[src/rtl/hlpte_fwd_tq.sv]
// Forward 4x4 H.264-style integer transform and quantizer for the HLPTE residual stream.
// Rows are transformed as they arrive; columns in one XFORM cycle; levels leave via a 2-stage quant pipe.
module hlpte_fwd_tq #(
  parameter int unsigned DW = 9,
  parameter int unsigned OW = 16
) (
  input  logic          clk,
  input  logic          rst_n,
  input  logic          in_valid,
  input  logic [DW-1:0] in_data,
  input  logic [4:0]    qp,
  output logic          busy,
  output logic          out_valid,
  output logic [OW-1:0] out_value
);

  typedef enum logic [1:0] {StIdle, StLoad, StXform, StOut} state_e;

  state_e             state_q;
  logic [3:0]         cnt_q;
  logic [4:0]         qp_q;
  logic signed [15:0] x_q [3];
  logic signed [15:0] t_q [16];
  logic signed [15:0] w_q [16];
  logic               v1_q;
  logic               neg1_q;
  logic [29:0]        sum1_q;

  // One output of the 1-D core transform C applied to the vector (a, b, c, d).
  function automatic logic signed [15:0] coef(input logic [1:0] k, input logic signed [15:0] a,
                                              input logic signed [15:0] b,
                                              input logic signed [15:0] c,
                                              input logic signed [15:0] d);
    unique case (k)
      2'd0:    coef = a + b + c + d;
      2'd1:    coef = (a <<< 1) + b - c - (d <<< 1);
      2'd2:    coef = a - b - c + d;
      default: coef = a - (b <<< 1) + (c <<< 1) - d;
    endcase
  endfunction

  // cls: 0 = both even, 1 = both odd, 2 = mixed.
  function automatic logic [13:0] mf_lookup(input logic [2:0] m, input logic [1:0] cls);
    logic [13:0] a, b, c;
    unique case (m)
      3'd0:    begin a = 14'd13107; b = 14'd5243; c = 14'd8066; end
      3'd1:    begin a = 14'd11916; b = 14'd4660; c = 14'd7490; end
      3'd2:    begin a = 14'd10082; b = 14'd4194; c = 14'd6554; end
      3'd3:    begin a = 14'd9362;  b = 14'd3647; c = 14'd5825; end
      3'd4:    begin a = 14'd8192;  b = 14'd3355; c = 14'd5243; end
      default: begin a = 14'd7282;  b = 14'd2893; c = 14'd4559; end
    endcase
    mf_lookup = (cls == 2'd0) ? a : (cls == 2'd1) ? b : c;
  endfunction

  logic [2:0]         qdiv, qmod;
  logic [4:0]         qbits;
  logic [29:0]        fval;
  logic [1:0]         cls;
  logic [13:0]        mf;
  logic signed [15:0] w_cur, x_in;
  logic [15:0]        w_abs;
  logic [OW-1:0]      lvl;
  logic               cap;
  logic [3:0]         cap_idx;

  always_comb begin
    qdiv  = 3'(qp_q / 5'd6);
    qmod  = 3'(qp_q % 5'd6);
    qbits = 5'd15 + 5'(qdiv);
    unique case (qdiv)
      3'd0:    fval = 30'd10922;
      3'd1:    fval = 30'd21845;
      3'd2:    fval = 30'd43690;
      3'd3:    fval = 30'd87381;
      default: fval = 30'd174762;
    endcase
    if (!cnt_q[2] && !cnt_q[0])    cls = 2'd0;
    else if (cnt_q[2] && cnt_q[0]) cls = 2'd1;
    else                           cls = 2'd2;
    mf      = mf_lookup(qmod, cls);
    w_cur   = w_q[cnt_q];
    w_abs   = w_cur[15] ? 16'(-w_cur) : 16'(w_cur);
    lvl     = OW'(sum1_q >> qbits);
    x_in    = 16'($signed(in_data));
    // A new block is only accepted once the quant pipe has fully drained.
    cap     = in_valid && ((state_q == StLoad) ||
                           (state_q == StIdle && !v1_q && !out_valid));
    cap_idx = (state_q == StIdle) ? 4'd0 : cnt_q;
  end

  assign busy = (state_q != StIdle) || v1_q || out_valid;

  always_ff @(posedge clk or negedge rst_n) begin
    if (!rst_n) begin
      state_q   <= StIdle;
      cnt_q     <= '0;
      qp_q      <= '0;
      v1_q      <= 1'b0;
      neg1_q    <= 1'b0;
      sum1_q    <= '0;
      out_valid <= 1'b0;
      out_value <= '0;
      for (int i = 0; i < 3; i++)  x_q[i] <= '0;
      for (int i = 0; i < 16; i++) begin
        t_q[i] <= '0;
        w_q[i] <= '0;
      end
    end else begin
      out_valid <= v1_q;
      out_value <= !v1_q ? '0 : (neg1_q ? OW'(-lvl) : lvl);
      v1_q      <= 1'b0;

      if (cap) begin
        if (cap_idx[1:0] != 2'd3) begin
          x_q[cap_idx[1:0]] <= x_in;
        end else begin
          for (int k = 0; k < 4; k++)
            t_q[{cap_idx[3:2], 2'(k)}] <= coef(2'(k), x_q[0], x_q[1], x_q[2], x_in);
        end
      end

      unique case (state_q)
        StIdle: if (cap) begin
          qp_q    <= (qp > 5'd29) ? 5'd29 : qp;
          cnt_q   <= 4'd1;
          state_q <= StLoad;
        end
        StLoad: if (cap) begin
          cnt_q <= cnt_q + 4'd1;
          if (cnt_q == 4'd15) state_q <= StXform;
        end
        StXform: begin
          for (int j = 0; j < 4; j++)
            for (int k = 0; k < 4; k++)
              w_q[k*4+j] <= coef(2'(k), t_q[j], t_q[4+j], t_q[8+j], t_q[12+j]);
          cnt_q   <= '0;
          state_q <= StOut;
        end
        default: begin
          v1_q   <= 1'b1;
          sum1_q <= 30'(w_abs) * 30'(mf) + fval;
          neg1_q <= w_cur[15];
          cnt_q  <= cnt_q + 4'd1;
          if (cnt_q == 4'd15) state_q <= StIdle;
        end
      endcase
    end
  end

endmodule
[config.mk]
export PLATFORM = asap7
export DESIGN_NAME = hlpte_fwd_tq
export DESIGN_NICKNAME = d
export VERILOG_FILES = /design/src/rtl/hlpte_fwd_tq.sv
export SDC_FILE = /design/constraint.sdc
export NUM_CORES = 2
export LEC_CHECK = 0
export BUFFER_PORTS_ARGS = -buffer_cell BUFx4_ASAP7_75t_R
export CAP_MARGIN = 0
export CORE_UTILIZATION = 50
export CORNER = TC
export DETAILED_ROUTE_END_ITERATION = 8
export PLACE_DENSITY_LB_ADDON = 0.12
export SYNTH_ARGS = -nofsm -noshare
export SYNTH_HDL_FRONTEND = slang
export SYNTH_SLANG_ARGS = --single-unit
[constraint.sdc]
# times in ps, capacitances in fF
create_clock -name clk -period 1360 [get_ports clk]
set_clock_uncertainty 15 [all_clocks]
set_input_delay 136 -clock clk [delete_from_list [all_inputs] [get_ports clk]]
set_output_delay 136 -clock clk [all_outputs]
set_load 2 [all_outputs]
==> results.md <==
- Status: finished clean
- Vias per cell: 7.37
- Fin. max-slew vios: 0
- TritonCTS Sinks: between 500 and 600
- Maximum clock path buffer count: 3
- Top FF cell, synth: DFFASRHQNx1
- Hold Path Class: in2async
- Post-route clock period utilization: 0.978
- Routed WL: 15500 um
- Fmax: about 0.75 GHz
- Placer Congestion: 0.605
- GRT overflow: 0
- Post-synth top area share: 0.271
- Row cnt: 138
- I/O pin count: 35
- Initial Util: 0.503
- Wire length on M4: 1440 um
- Setup CP Type: reg2reg
- Top cells by count, synth: 1229 x INVx1, 773 x FAx1, 501 x DFFASRHQNx1, 370 x NAND2x1, 318 x AO21x1
- Worst-skew pair later-pin latency: 99 ps
- Max incr delay on CP: roughly 73 ps
- Distinct cell type count after synthesis: 46
- Fraction of registers with async set or reset after synthesis: 1.00
- Routed length on M2: 5720 um
- Mapped Area: 702 um2
- Floorplan core area: 0.00139 mm2
- Clock-pin slew on the worst setup and hold paths: ~17 ps
- Post-synth top area cell: DFFASRHQNx1
- Yosys reg bits: 501
- Synth area leaders: DFFASRHQNx1 27%, FAx1 22%, INVx1 7.7%, XNOR2x2 5.5%, NAND2x1 4.6%
- Slew @ Worst Pin: 317 ps
- Layout Nets: approximately 6600
- Final hold viol count: 0
- Die area: 0.00156 mm2
- Most frequent cell after synthesis: INVx1
- Die Y-Extent: just under 40 um
- Max-Cap Viols: 0
- # setup viols final: 0
- Setup tns final: 0 ps
- Port Buffers: 34
- DRT iter0 DRCs: 1234
- DRC errors left: 0
- CP max FO: 120
- M3 WL: 8210 um
- Critical Path RT: 1419 ps
- Crit. End Element: flip-flop
- Layout cell share with drive strength beyond 1: 0.242
- Total CTS buffers: 34
- HPWL Detailed: 12200 um
- CP delay by family, top: adder cells
- Vias: roughly 45000
- DRT Pass-1 Iters: 5
- Syn Inst Count: 5388
- Buf+Inv Stages, Crit Path: 8
- Pin count of the biggest net entering global routing: 121
- Area Growth Syn to Fin: 5.53%
- Most frequent CP cell: FAx1
- Gr usage total: 0.120
- Arr. time, crit path: ~1400 ps
- Critical-path top delay cell: FAx1
- Slew margin rel.: 0.0106
- DR WL/cell: 2.53 um
- CTS tree: built
- First-pass GRT wire length: ~24000 um
- Setup crit start kind: flip-flop
- Synth Warn #: 1
- Die width: approximately 39 um
- Final Critical Period: 1330 ps
- Sequential area share after synthesis: 0.271
- Vias in the first global route: 41100
- Unrepaired setup endpoints after global routing: false
- Routed Antenna Nets: 0
- Mapped Avg Cell Area: around 0.13 um2
- Antenna diodes: 0
- H-Tree Depth: 2
- CTS root buffer: BUFx8
==> registers in the layout (all words and copies together), names as in the netlist <==
register   count
w_q          250
t_q          180
x_q           27
out_value     16
sum1_q        14
qp_q           5
cnt_q          4
state_q        2
neg1_q         1
out_valid      1
v1_q           1
==> final cells by class <==
type                            instances  area (um2)
Inverter                             1230        53.9
Sequential cell                       501         190
Clock inverter                          8        1.02
Fill cell                            7653         654
Timing Repair Buffer                  105        10.7
Tap cell                              346        10.1
Tie cell                              501        21.9
Clock buffer                           53        13.2
Multi-Input combinational cell       3412         440
==> per-stage QoR <==
stage | instance area (um2) | setup WS (ps) | utilization | hold slack (ps) | std cells
final | 740 | 29.7 | 0.531 | 32.3 | 6156
after global placement | 726 | 49.5 | 0.520 | 42.3 | 6090
after detailed placement | 726 | 37.0 | 0.520 | 42.7 | 6090
after global routing | 740 | 0.519 | 0.531 | 30.8 | 6156
after CTS | 740 | 33.3 | 0.531 | 18.1 | 6151
after floorplan | 723 | 130 | - | 40.4 | 5888
==> placed cells by master (no fill, tap or decap), types with 10 or more instances in the layout <==
master	count
AO32x1	16
BUFx8	11
AND4x1	13
BUFx16f	30
AND2x2	268
OAI21x1	35
NAND2x1	369
BUFx4	33
FAx1	773
OA211x2	92
OA21x2	302
AO21x1	318
DFFASRHQNx1	501
NOR2x1	151
XOR2x2	108
BUFx3	59
TIEHIx1	501
OR2x2	53
XNOR2x2	241
BUFx10	10
AOI211x1	12
AND3x1	202
OR4x1	24
OR3x1	97
INVx1	1226
MAJx2	147
AOI21x1	115
==> worst reg2reg max path, delay by kind of cell (launching register included) <==
| family | cells | stage delay, ps |
|---|---|---|
| adders and majority gates | 10 | 429 |
| AOI/OAI and AO/OA | 8 | 341 |
| and+or+nand+nor | 6 | 208 |
| buffers and inverters | 8 | 199 |
| DFF | 1 | 60 |
| xor gates and xnor gates | 1 | 57 |
==> worst paths after layout <==
check	from	end	slack (ps)	depth (start not counted)
max	cnt_q[0]	sum1_q[28]	30	33
min	rst_n	t_q[192]	32	1
max reg2reg	cnt_q[0]	sum1_q[28]	30	33
min reg2reg	w_q[27]	w_q[27]	42	1
max in group asynchronous	rst_n	w_q[106]	985	3
min in group clk	w_q[27]	w_q[27]	42	1
==> per-layer routing <==
metal / GRT usage / vias up / share of wire
M1: - / 15100 / -
M2: 0.301 / 27500 / 0.37
M4: 0.0150 / 109 / 0.093
M5: 0.0103 / 2 / 0.011
M3: 0.260 / 2602 / 0.53
M6: 0 / 0 / 0.00013
M7: 0 / - / 0
==> cells by family after synthesis <==
group | after synthesis | synth area share
buffers and inverters | 1474 | 0.103
AOI/OAI and AO/OA | 938 | 0.141
other | 1 | 0.0000624
xor gates and xnor gates | 351 | 0.0803
and+or+nand+nor | 1203 | 0.152
adders and majority gates | 920 | 0.252
DFF | 501 | 0.271
==> what timing repair did <==
item,in CTS,in global routing
resized for setup,0,1
hold buffers,0,0
setup endpoints to repair,0,7
setup buffers,0,5
Power is left out: the tool's default activity adds up to more than one toggle a clock period on the data nets, which glitch-free logic cannot reach.
